$ cat src/rtl/seq_multiplier.sv
// Iterative shift-add multiplier for RV32M MUL/MULH/MULHSU/MULHU.
// One op in flight; partial products accumulate through a ripple-carry chain of full_adder cells.

module full_adder (
   input  logic a,
   input  logic b,
   input  logic ci,
   output logic s,
   output logic co
);
   assign s  = a ^ b ^ ci;
   assign co = (a & b) | (ci & (a ^ b));
endmodule

module seq_multiplier #(
   parameter int XLEN = 32
) (
   input  logic            clk,
   input  logic            rst,
   input  logic            in_valid,
   output logic            in_ready,
   input  logic [XLEN-1:0] op_a,
   input  logic [XLEN-1:0] op_b,
   input  logic [1:0]      funct,
   output logic            out_valid,
   input  logic            out_ready,
   output logic [XLEN-1:0] result,
   output logic            busy
);
   localparam int PW = 2 * XLEN;
   localparam int CW = $clog2(XLEN);

   typedef enum logic [1:0] {S_IDLE, S_RUN, S_FIX, S_DONE} state_t;

   state_t          state_q, state_d;
   logic [1:0]      funct_q, funct_d;
   logic            neg_q, neg_d;
   logic [PW-1:0]   mcand_q, mcand_d;
   logic [XLEN-1:0] mplier_q, mplier_d;
   logic [PW-1:0]   acc_q, acc_d;
   logic [CW-1:0]   cnt_q, cnt_d;
   logic [XLEN-1:0] result_q, result_d;

   logic            a_sgn, b_sgn, a_neg, b_neg;
   logic [XLEN-1:0] a_abs, b_abs;
   logic [PW-1:0]   add_a, add_b, sum, fixed;
   logic [PW-1:0]   carry;

   assign a_sgn = funct[0] ^ funct[1];
   assign b_sgn = (funct == 2'b01);
   assign a_neg = a_sgn & op_a[XLEN-1];
   assign b_neg = b_sgn & op_b[XLEN-1];
   assign a_abs = a_neg ? (~op_a + 1'b1) : op_a;
   assign b_abs = b_neg ? (~op_b + 1'b1) : op_b;

   // Shared adder: accumulates in RUN, forms the two's complement in FIX.
   assign carry[0] = 1'b0;
   for (genvar i = 0; i < PW; i++) begin : g_add
      if (i < PW - 1) begin : g_fa
         full_adder u_fa (
            .a (add_a[i]),
            .b (add_b[i]),
            .ci(carry[i]),
            .s (sum[i]),
            .co(carry[i+1])
         );
      end else begin : g_top
         // Carry out of the top bit is discarded, so only the sum is formed here.
         assign sum[i] = add_a[i] ^ add_b[i] ^ carry[i];
      end
   end

   always_comb begin
      state_d  = state_q;
      funct_d  = funct_q;
      neg_d    = neg_q;
      mcand_d  = mcand_q;
      mplier_d = mplier_q;
      acc_d    = acc_q;
      cnt_d    = cnt_q;
      result_d = result_q;
      add_a    = acc_q;
      add_b    = '0;
      fixed    = acc_q;
      case (state_q)
         S_IDLE: begin
            if (in_valid) begin
               funct_d  = funct;
               neg_d    = a_neg ^ b_neg;
               mcand_d  = {{XLEN{1'b0}}, a_abs};
               mplier_d = b_abs;
               acc_d    = '0;
               cnt_d    = '0;
               state_d  = S_RUN;
            end
         end
         S_RUN: begin
            if (mplier_q[0]) add_b = mcand_q;
            acc_d    = sum;
            mcand_d  = mcand_q << 1;
            mplier_d = mplier_q >> 1;
            cnt_d    = cnt_q + 1'b1;
            if (cnt_q == CW'(XLEN - 1)) state_d = S_FIX;
         end
         S_FIX: begin
            add_a    = ~acc_q;
            add_b    = PW'(1);
            fixed    = neg_q ? sum : acc_q;
            acc_d    = fixed;
            result_d = (funct_q == 2'b00) ? fixed[XLEN-1:0] : fixed[PW-1:XLEN];
            state_d  = S_DONE;
         end
         S_DONE: begin
            if (out_ready) state_d = S_IDLE;
         end
         default: state_d = S_IDLE;
      endcase
   end

   always_ff @(posedge clk) begin
      if (rst) begin
         state_q  <= S_IDLE;
         funct_q  <= '0;
         neg_q    <= 1'b0;
         mcand_q  <= '0;
         mplier_q <= '0;
         acc_q    <= '0;
         cnt_q    <= '0;
         result_q <= '0;
      end else begin
         state_q  <= state_d;
         funct_q  <= funct_d;
         neg_q    <= neg_d;
         mcand_q  <= mcand_d;
         mplier_q <= mplier_d;
         acc_q    <= acc_d;
         cnt_q    <= cnt_d;
         result_q <= result_d;
      end
   end

   assign in_ready  = (state_q == S_IDLE);
   assign out_valid = (state_q == S_DONE);
   assign busy      = (state_q == S_RUN) || (state_q == S_FIX) || (state_q == S_DONE);
   assign result    = result_q;

endmodule

$ cat config.mk
export PLATFORM = asap7
export DESIGN_NAME = seq_multiplier
export DESIGN_NICKNAME = d
export VERILOG_FILES = /design/src/rtl/seq_multiplier.sv
export SDC_FILE = /design/constraint.sdc
export NUM_CORES = 1
export LEC_CHECK = 0
export BUFFER_PORTS_ARGS = -buffer_cell BUFx2_ASAP7_75t_R
export CAP_MARGIN = 15
export CORE_ASPECT_RATIO = 2
export CORE_MARGIN = 2.5
export CORE_UTILIZATION = 63
export CORNER = BC
export CTS_BUF_LIST = BUFx4_ASAP7_75t_R BUFx8_ASAP7_75t_R
export CTS_CLUSTER_SIZE = 30
export DETAILED_ROUTE_END_ITERATION = 10
export HOLD_SLACK_MARGIN = 6.0
export PLACE_DENSITY = 0.84
export SLEW_MARGIN = 10
export SYNTH_ARGS = -nofsm -noshare
export SYNTH_HDL_FRONTEND = slang
export SYNTH_SLANG_ARGS = --single-unit
$ cat constraint.sdc
# times in ps, capacitances in fF
create_clock -name clk -period 2040 [get_ports clk]
set_input_delay 204 -clock clk [delete_from_list [all_inputs] [get_ports clk]]
set_output_delay 204 -clock clk [all_outputs]
set_load 5 [all_outputs]
==> impl.org, run 1 <==
** Run status
- The run finished with clean final reports.

** Timing
- Setup repair after global routing could not meet its margin everywhere.
- Transition time at the pin with the least slew margin :: 226 ps
- Slew margin rel. :: 29.4%
- Setup violations remaining at the end of the flow were counted as 0.
- Setup clock skew after layout :: 4.33 ps
- Sum of negative setup slack :: 0 ps
- The number of hold-slack violations in the final timing report was 0.
- Final critical-path setup slack :: 11.0 ps
- The worst path uses 99.5% of the clock period.
- Number of max-slew violations in the final report :: 0
- After layout, the minimum clock period comes to 2029 ps.
- For this run, the top clock speed supported by timing is 493 MHz.
- Fin Hold WS :: 40.4 ps

** Clocking
- Number of H-tree branching levels :: 1
- At the later pin of the worst-skew pair, clock insertion delay measures 63 ps.
- TritonCTS built the clock tree.
- Sinks on Clock Net :: 202
- For this design, the CTS-stage hold fixing added 0 buffers.
- The cell sitting at the root of the clock tree is a BUFx8_ASAP7_75t_R.
- The longest clock path from root to sink contains 3 buffers.
- After clock tree synthesis, the clock-pin slew on the worst setup and hold paths is 13 ps.
- Buffers inserted during clock tree synthesis total 22.

** Layout
- Growth of design area from synthesis to finish :: 5.96%
- Share of post-route cells with drive strength above 1 :: 40.4%
- Number of diodes added for antenna fixing :: 0
- Core occupancy in the finished layout :: 68.3%
- The final layout contains 1658 nets.

** Critical path
- Family with the most delay on the worst path :: adder cells
- Maximum fanout count along the critical path :: 4
- Standard cell with the maximum stage delay on the critical path :: DFFHQNx1_ASAP7_75t_R
- Number of buffers and inverters on the critical path :: 62
- STA classifies the critical path endpoint as a flip-flop.
- The worst setup path is launched from a flip-flop.
- Slowest cell delay on critical path :: 41 ps
- STA puts the critical path data required time at 2095 ps.
- The cell that appears most often on the critical path is FAx1_ASAP7_75t_R.
- Arrival time reported for the critical path endpoint :: 2083 ps
- Worst-case register-to-register setup slack :: 11 ps
- The critical path is of the flip-flop to flip-flop type.

** Power
- VDD sags by at most 578 µV.
- Power Dens Cells :: 1800 mW/mm²
- Leakage :: 0.137 µW
- After layout, the design draws a total of 382 µW.

** Synthesis
- After Yosys synthesis, XOR and XNOR cells account for 9.91% of the synthesized area.
- For this run, the leading register cell type out of synthesis is DFFHQNx1_ASAP7_75t_R.
- Of all flip-flops after synthesis, the portion carrying an async set or reset was 0%.
- Number of unique standard cell types used by synthesis :: 35
- For this run, the number of Yosys warnings is 1.
- Sequential cells were found to cover 29.4% of the synthesized design area.
- Counting flops and latches in the post-synthesis netlist gives 202.
- Of the total synthesized cell area, the portion taken by AND, OR, NAND and NOR gates is 14.7%.
- The share of synthesized area in the top cell type comes to 29.4%.
- Post-synthesis cell count :: 1500
- After synthesis, the largest family of logic cells by area is compound AO/OA/AOI/OAI gates.
- Post-synthesis adder-cell area fraction :: 6.31%
- Net count of the mapped netlist :: 1632
- The synthesized netlist occupies a cell area of 200 µm².
- Cell types occupying the most area after synthesis :: DFFHQNx1_ASAP7_75t_R, XNOR2x2_ASAP7_75t_R, AO21x1_ASAP7_75t_R, FAx1_ASAP7_75t_R, AND2x2_ASAP7_75t_R
- Averaged over all synthesized cells, the footprint is 0.134 µm².
- Summing the areas of all compound-gate instances in the mapped netlist gives 32.6% of the synthesized area.
- Cell taking the most area after synthesis :: DFFHQNx1_ASAP7_75t_R

** Global routing
- Wire length of the first global-routing pass :: 6.51 mm
- Number of global-route vias before repair :: 13017
- Summed over all layers, the global routing overflow is 0.
- Maximum number of pins on one net before global-route repair :: 127
- Total global-route track usage :: 9.18%

** Route
- Routed wire length per instance :: 2.41 µm
- Final wirelength :: 4.15 mm
- The detailed router finished its first iteration with 371 violations.
- Vias after detailed routing :: 13569
- DRC violations left :: 0
- Dividing the detail-routed via count by the number of cells gives 7.88.
- Antenna-violating nets left :: 0
- The first TritonRoute pass finished after 4 iterations.

** Place
- Routability cong. :: 0.581
- Prior to clock tree synthesis, the placed netlist has a worst setup slack of -3.97 ps.
- Count of input and output buffers :: 104
- Post-detail-place hpwl :: 2.87 mm

** Die
- The die is 30.2 µm tall.
- Die footprint :: 532 µm²
- Once the floorplan was initialized, standard cells occupied 64.4% of the core.
- Ports :: 105
- Overall die width :: 17.6 µm
- Number of rows created at floorplan :: 92
- Area inside the core boundary :: 311 µm²

** Min path
- The min-delay analysis places its worst path in the category flip-flop to flip-flop.

** Job
- Number of maximum-capacitance violations :: 0
[placed cells by master (no fill, tap or decap), types with 7 or more instances in the layout]
| cell type | n |
|---|---|
| NOR2x1_ASAP7_75t_R | 69 |
| XNOR2x2_ASAP7_75t_R | 98 |
| XNOR2x1_ASAP7_75t_R | 9 |
| OA211x2_ASAP7_75t_R | 39 |
| FAx1_ASAP7_75t_R | 62 |
| OAI21x1_ASAP7_75t_R | 7 |
| OA22x2_ASAP7_75t_R | 67 |
| AO21x1_ASAP7_75t_R | 154 |
| OAI22x1_ASAP7_75t_R | 57 |
| AOI211x1_ASAP7_75t_R | 34 |
| OA21x2_ASAP7_75t_R | 46 |
| BUFx2_ASAP7_75t_R | 103 |
| AOI21x1_ASAP7_75t_R | 94 |
| OR4x1_ASAP7_75t_R | 13 |
| AND2x2_ASAP7_75t_R | 132 |
| OR2x2_ASAP7_75t_R | 45 |
| BUFx3_ASAP7_75t_R | 20 |
| OR3x1_ASAP7_75t_R | 29 |
| AO221x1_ASAP7_75t_R | 31 |
| BUFx8_ASAP7_75t_R | 29 |
| INVx1_ASAP7_75t_R | 112 |
| XOR2x2_ASAP7_75t_R | 16 |
| DFFHQNx1_ASAP7_75t_R | 202 |
| NAND2x1_ASAP7_75t_R | 20 |
| OR5x1_ASAP7_75t_R | 7 |
| AND3x1_ASAP7_75t_R | 11 |
[power by group]
part / switching, µW / internal, µW / leakage, µW
registers: 7.35 / 160 / 0.0329
logic: 46.0 / 44.6 / 0.0991
clock network: 54.3 / 70.1 / 0.00489
total: 108 / 275 / 0.137
[path summary, 6_finish.rpt]
check	start	end	depth (start not counted)
setup reg to reg	state_q[1]	acc_q[63]	130
hold / removal	result[12]	result[12]	1
setup / recovery	state_q[1]	acc_q[63]	130
hold reg to reg	result[12]	result[12]	1
[stage by stage]
| step | cell area [µm²] | cells |
|---|---|---|
| 2_1_floorplan | 200 | 1500 |
| 3_3_place_gp | 206 | 1683 |
| 3_5_place_dp | 206 | 1683 |
| 4_1_cts | 212 | 1722 |
| 5_1_grt | 212 | 1723 |
| 6_report | 212 | 1723 |
[synthesized netlist by cell type, types with 9 or more instances]
| cell type | count |
|---|---|
| AND2x2_ASAP7_75t_R | 132 |
| AND3x1_ASAP7_75t_R | 11 |
| AO21x1_ASAP7_75t_R | 154 |
| AO221x1_ASAP7_75t_R | 31 |
| AOI211x1_ASAP7_75t_R | 34 |
| AOI21x1_ASAP7_75t_R | 94 |
| BUFx2_ASAP7_75t_R | 122 |
| DFFHQNx1_ASAP7_75t_R | 202 |
| FAx1_ASAP7_75t_R | 62 |
| INVx1_ASAP7_75t_R | 113 |
| NAND2x1_ASAP7_75t_R | 22 |
| NOR2x1_ASAP7_75t_R | 70 |
| OA211x2_ASAP7_75t_R | 39 |
| OA21x2_ASAP7_75t_R | 46 |
| OA22x2_ASAP7_75t_R | 67 |
| OAI22x1_ASAP7_75t_R | 57 |
| OR2x2_ASAP7_75t_R | 45 |
| OR3x1_ASAP7_75t_R | 30 |
| OR4x1_ASAP7_75t_R | 13 |
| XNOR2x1_ASAP7_75t_R | 9 |
| XNOR2x2_ASAP7_75t_R | 98 |
| XOR2x2_ASAP7_75t_R | 16 |
[cell type report]
class	instances	area, µm²
sequential	202	58.9
inverter	114	5.02
timing repair buffer	127	9.84
fill	1616	98.8
clock buffer	34	5.58
clock inverter	3	0.175
tap	184	5.37
multi-input combinational	1059	128
[per-layer routing]
metal  part of all wire [%]  GRT usage, %  routed length [µm]
M4                      9.8          2.78                 407
M3                       57          21.6                2360
M2                       30          17.1                1250
M6                        0             0                   0
M5                      3.3          2.44                 136
M7                        0             0                   0
[flip-flops by register name, indices dropped and copies added (netlist names)]
register	cells
acc_q	64
cnt_q	5
funct_q	2
mcand_q	64
mplier_q	32
neg_q	1
result	32
state_q	2
[cells by family (layout without fill, tap and decap cells)]
family | Yosys count | count (layout)
XOR/XNOR | 123 | 123
flip-flops | 202 | 202
AO/OA/AOI/OAI | 542 | 542
buffers and inverters | 239 | 278
AND/OR/NAND/NOR | 332 | 332
adder cells (fa/ha/maj) | 62 | 62
[what timing repair did]
item                       4_1_cts  5_1_grt
setup buffers                    2        1
resized for setup                1        0
hold endpoints to repair         0        0
pin swaps                        5        2
setup endpoints to repair        2        8
(Power assumes the default switching activity.)
==> run 2: changes to the inputs <==
- CORE_MARGIN: 2.5 -> not set
- clock period: 2040 -> 2130 ps (I/O delays scaled with it)
==> impl.org, run 2 (synthesized netlist as in run 1, its figures left out) <==
** Timing
- Setup violations remaining at the end of the flow were counted as 0.
- Of the available clock period, the critical path in the final layout requires 95.6%.
- Transition time at the pin with the least slew margin :: 215 ps
- After layout, the minimum clock period comes to 2036 ps.
- Final hold violations :: 0
- For this run, the top clock speed supported by timing is 491 MHz.
- Fin Hold WS :: 40.4 ps
- Slew margin rel. :: 32.7%
- In the post-route analysis, the smallest setup slack over all paths is 94.5 ps.
- The count of pins over their slew limit is 0.
- RSZ-0062 raised after global routing :: true
- Setup clock skew after layout :: 4.21 ps

** Run status
- Run status :: finished clean

** Critical path
- The critical path is of the flip-flop to flip-flop type.
- Worst flop-to-flop path startpoint :: state_q[1]
- The endpoint identified for the worst register-to-register timing path is acc_q[63].
- Required time of the critical path :: 2185 ps
- Across all register-to-register paths, the minimum setup slack is 94 ps.
- Most Frequent Cell on Critical Path :: FAx1_ASAP7_75t_R
- STA puts the critical path data arrival time at 2090 ps.
- Standard cell with the maximum stage delay on the critical path :: BUFx3_ASAP7_75t_R
- STA classifies the critical path endpoint as a flip-flop.
- Slowest cell delay on critical path :: 40 ps
- Along the worst path, the maximum fanout reaches 38.
- Startpoint type of the worst setup path :: flip-flop
- Worst Reg-to-Reg Cells :: 127

** Die
- For this configuration, the core starts out at a cell density of 63.4%.
- The initialized floorplan defines 93 standard-cell rows.
- The die is 14.6 µm wide.
- The floorplan step set the die height to 27.2 µm.
- The floorplan step defined a core boundary enclosing 316 µm².
- The floorplan step defined a die boundary enclosing 398 µm².
- For this design the top-level I/O count stands at 105.

** Power
- Net switching is 27.7% of the power.
- IR analysis of the VDD net gives a maximum drop of 572 µV.
- Relative contribution of the clock network to total power :: 33.0%
- Internal power summed over all cells :: 266 µW
- For this design the total switching power over the nets is 102 µW.
- Summing internal, switching and leakage power gives 368 µW.
- Leakage :: 0.137 µW
- For this design the ratio of total power to cell area is 1730 mW/mm².
- Sequential power share :: 43.6%
- Combinational cell fraction of total power :: 23.3%

** Global routing
- Global route total overflow :: 0
- Number of global-route vias before repair :: 13346
- Entering global routing, the biggest net connects 93 pins.
- Wire length of the first global-routing pass :: 6.33 mm
- For this run, the total global-route usage over all layers was measured as 12.0%.

** Min path
- Number of cells on the worst hold path :: 1
- End point of the worst hold path :: result[21]
- In this run the most critical hold path is launched from result[21].
- The min-delay analysis places its worst path in the category flip-flop to flip-flop.

** Layout
- Once layout is complete, the cells apart from fillers number 1723.
- Number of nets in the layout :: 1655
- In the layout the commonest cells are DFFHQNx1_ASAP7_75t_R, AO21x1_ASAP7_75t_R, AND2x2_ASAP7_75t_R, INVx1_ASAP7_75t_R, BUFx2_ASAP7_75t_R.
- Cells with a size suffix above 1 make up 40.4% of the layout.
- The library cell used most frequently in the layout, excluding fill and tap cells, is DFFHQNx1_ASAP7_75t_R.
- The number of antenna diodes in the final layout is 0.
- In the final layout, the registers with the most flip-flops are acc_q (64), mcand_q (64).
- Compared with the post-synthesis result, the final layout area differs by 5.99%.
- After routing the design area is 212 µm².

** Clocking
- Clock slew at reported path FFs :: 13 ps
- Sinks on Clock Net :: 202
- Number of CTS-inserted buffers :: 22
- For this design, the CTS-stage hold fixing added 0 buffers.
- The tree is rooted in a BUFx8_ASAP7_75t_R.
- TritonCTS built the clock tree.
- Insertion delay of the later-clocked pin in the worst-skew pair :: 63 ps
- In this run the deepest clock path goes through 3 buffers.
- CTS built an H-tree with a depth of 1.

** Place
- Before CTS, the worst setup slack after placement is 74.9 ps.
- The HPWL after detailed placement is 2.72 mm.
- Cell total after placement :: 1681
- Routability-driven placement finished with a final weighted congestion of 0.574.
- The count of buffers added on input and output ports is 104.
- In this run the cell area measured after placement is 206 µm².

** Route
- Final wirelength :: 3.93 mm
- DRC violations left :: 0
- Detailed routing inserted a total of 13429 vias.
- The first TritonRoute pass finished after 5 iterations.
- 1st-iter DRT viols :: 363
- In the routed layout, each cell is associated on average with a via count of 7.79.
- After detailed routing, the average wire length per cell comes to 2.28 µm.
- The count of nets left with antenna violations once routing finished came out at 0.

** Job
- Across the run, the number of max-cap violations was 0.
[run 2: routing by layer]
metal  vias up  global-route usage, %  wire length, µm
M7           -                      0                0
M6           0                      0                0
M5           0                   4.23              192
M4         122                   2.14              302
M3         691                   29.0             2260
M2        7518                   22.0             1170
M1        5098                      -                -
[run 2: timing repair]
action                                  CTS  global route
endpoints found under the setup margin    0             4
gates resized for setup                   0             4
setup buffers                             0             4
[run 2: worst max-delay path: cells and delay by family (launching register included)]
kind                     cells  cell delay, ps
adder cells (fa/ha/maj)     60            1039
AND/OR/NAND/NOR              2              43
buffers and inverters       61             804
XOR/XNOR                     1              36
flip-flops                   1              40
AO/OA/AOI/OAI                3              45
[run 2: power groups by stage]
stage | sequential (µW) | clock, µW | combinational, µW
floorplan | 163 | 0 | 75.8
global placement | 165 | 0 | 84.2
detailed placement | 165 | 0 | 85.1
CTS | 160 | 122 | 85.2
global route | 161 | 126 | 88.9
finish | 160 | 121 | 85.8
[run 2: how the worst max path moves through the flow]
stage / startpoint / end / slack [ps] / depth (start not counted)
after floorplan: state_q[1] / acc_q[63] / 167 / 131
after global placement: state_q[1] / acc_q[63] / 98 / 130
after detailed placement: state_q[1] / acc_q[63] / 75 / 130
after CTS: state_q[1] / acc_q[63] / 71 / 130
after global routing: state_q[1] / acc_q[63] / -12 / 131
final: state_q[1] / acc_q[63] / 94 / 127
[run 2: stage by stage]
stage / util, % / setup TNS (ps)
6_report: 67.2 / 0
5_1_grt: 67.2 / -25.2
4_1_cts: 67.1 / 0
3_5_place_dp: 65.2 / 0
3_3_place_gp: 65.2 / 0
2_1_floorplan: - / 0
[run 2: area by class of cell]
class | count | area, µm²
multi-input cells | 1059 | 128
well taps | 186 | 5.42
fillers | 1575 | 103
inverters | 114 | 5.02
clock inverters | 2 | 0.117
clock buffers | 36 | 5.86
flip-flops and latches | 202 | 58.9
repair buffers | 124 | 9.52
==> run 3: changes to the inputs <==
- ABC_CLOCK_PERIOD_IN_PS: not set -> 2130
- GPL_TIMING_DRIVEN: not set -> 0
==> impl.org, run 3 (synthesized netlist as in run 1, its figures left out) <==
** Layout
- Leaving out fill and tap cells, the most frequent cells in the layout are BUFx2_ASAP7_75t_R, DFFHQNx1_ASAP7_75t_R, AO21x1_ASAP7_75t_R, AND2x2_ASAP7_75t_R, INVx1_ASAP7_75t_R.
- Of the cells placed in the final design, the portion with a size suffix greater than 1 is 44.6%.
- Largest registers in the final layout :: acc_q (64), mcand_q (64)
- In the final design database the tool counted 1776 nets.
- The area growth from synthesis to layout is 10.5%.
- Most common cell after layout, fill and taps aside :: BUFx2_ASAP7_75t_R
- Number of diodes added for antenna fixing :: 0
- The count of cells in the finished layout, fillers not included, comes to 1845.

** Timing
- Setup violations remaining at the end of the flow were counted as 0.
- Adding up every negative setup slack in the final design gives 0 ps.
- Transition time at the pin with the least slew margin :: 78.8 ps
- Slew margin rel. :: 75.4%
- Setup repair after global routing could not meet its margin everywhere.
- Timing would allow up to 483 MHz.
- Setup clock skew after layout :: 4.32 ps
- Final hold violations :: 0
- Final clock period utilization by the worst path :: 97.1%
- Number of max-slew violations in the final report :: 0
- Fin Hold WS :: 40.4 ps
- The clock period could shrink to 2068 ps.

** Global routing
- The total overflow left after global routing is 0.
- Wire length of the first global-routing pass :: 7.13 mm
- Maximum number of pins on one net before global-route repair :: 14
- Number of global-route vias before repair :: 13972
- Global routing used 14.2% of the available tracks.

** Clocking
- The clock passes through at most 3 buffers.
- The later pin in the worst-skew pair is clocked with a latency of 63 ps.
- Clock-pin slew was measured on the worst setup and hold paths at 13 ps.
- Master cell of the clock root buffer :: BUFx8_ASAP7_75t_R
- Number of CTS-inserted buffers :: 22
- Sinks on Clock Net :: 202
- CTS built an H-tree with a depth of 1.
- Buffers inserted to repair hold after CTS numbered 0.
- TritonCTS built the clock tree.

** Route
- After detailed routing, the number of remaining DRC violations is 0.
- The first detailed-routing pass took 4 iterations.
- The final layout contains routed wiring with a total length of 4.74 mm.
- Vias after detailed routing :: 14551
- After the first detailed-routing iteration, the DRC count stood at 342.
- Antenna-violating nets left :: 0
- Vias per cell :: 7.89
- Routed wire length per instance :: 2.57 µm

** Critical path
- Arrival time reported for the critical path endpoint :: 2124 ps
- For the worst setup path, the data required time is 2185 ps.
- Standard cell with the maximum stage delay on the critical path :: DFFHQNx2_ASAP7_75t_R
- The worst register-to-register path has a depth of 132.
- On the worst path, the slowest cell contributes a delay of 51 ps.
- Startpoint type of the worst setup path :: flip-flop
- Type of the setup path with the least slack :: flip-flop to flip-flop
- Along the worst path, the maximum fanout reaches 10.
- STA classifies the critical path endpoint as a flip-flop.
- Most Frequent Cell on Critical Path :: FAx1_ASAP7_75t_R

** Power
- Leakage :: 0.145 µW
- Dividing total power by cell area gives a power density of 1680 mW/mm².
- Across the VDD grid, the largest voltage drop is 548 µV.

** Die
- Overall die width :: 14.6 µm
- Initial Utilization :: 63.4%
- In this run the core area contains 93 standard-cell rows.
- The die is 27.2 µm tall.
- Die footprint :: 398 µm²
- In this run the count of I/O pins placed on the die edge is 105.
- Area inside the core boundary :: 316 µm²

** Job
- Number of maximum-capacitance violations :: 0

** Min path
- Number of cells on the worst hold path :: 1
- The worst hold path belongs to the class flip-flop to flip-flop.

** Run status
- Run status :: finished clean

** Place
- Routability cong. :: 0.643
- After legalization and detailed placement, the total HPWL measured 3.77 mm.
- Cell total after placement :: 1789
- Count of input and output buffers :: 103
## run 3: area by class of cell
| cell class | instances | area (µm²) |
|---|---|---|
| plain buffers | 125 | 9.89 |
| clock inverters | 6 | 0.365 |
| fillers | 1636 | 94.4 |
| repair buffers | 120 | 9.00 |
| inverters | 114 | 5.03 |
| clock buffers | 33 | 5.48 |
| well taps | 186 | 5.42 |
| multi-input cells | 1059 | 127 |
| flip-flops and latches | 202 | 58.9 |
## run 3: power by group
group	internal (µW)	switching [µW]	total, µW
clock	66.6	53.2	120
sequential	153	7.56	161
combinational	44.5	47.0	91.7
total	264	108	372
## run 3: final timing paths
kind,start,to,slack [ps]
worst min-delay path,result[15],result[15],40
worst min register to register,result[15],result[15],40
worst max-delay path,state_q[1],acc_q[63],62
worst max register to register,state_q[1],acc_q[63],62
## run 3: what timing repair did
| action | 4_1_cts | 5_1_grt |
|---|---|---|
| setup buffers | 0 | 17 |
| endpoints found under the setup margin | 0 | 7 |
| endpoints found under the hold margin | 0 | 0 |
| gates resized for setup | 0 | 26 |
## run 3: routing by layer
layer  track usage (%)  vias up  wire length, µm
M7                   0        -                0
M6                   0        0                0
M5                5.31        0              272
M4                1.99      177              370
M3                36.2      902             2810
M2                24.3     8130             1290
M1                   -     5342                -
## run 3: critical path: cells and delay by family (launching register included)
kind	cells	cell delay (ps)
adder cells (fa/ha/maj)	62	1087
buffers and inverters	64	807
AND/OR/NAND/NOR	3	57
flip-flops	1	51
AO/OA/AOI/OAI	3	43
## run 3: through the flow
stage | setup WS (ps) | total power [µW] | cell area [µm²] | util, %
floorplan | 167 | 239 | 200 | -
global placement | 31.3 | 254 | 213 | 67.5
detailed placement | 13.6 | 255 | 213 | 67.5
CTS | 9.92 | 370 | 219 | 69.4
global route | -37.0 | 379 | 222 | 70.1
finish | 61.6 | 372 | 222 | 70.1
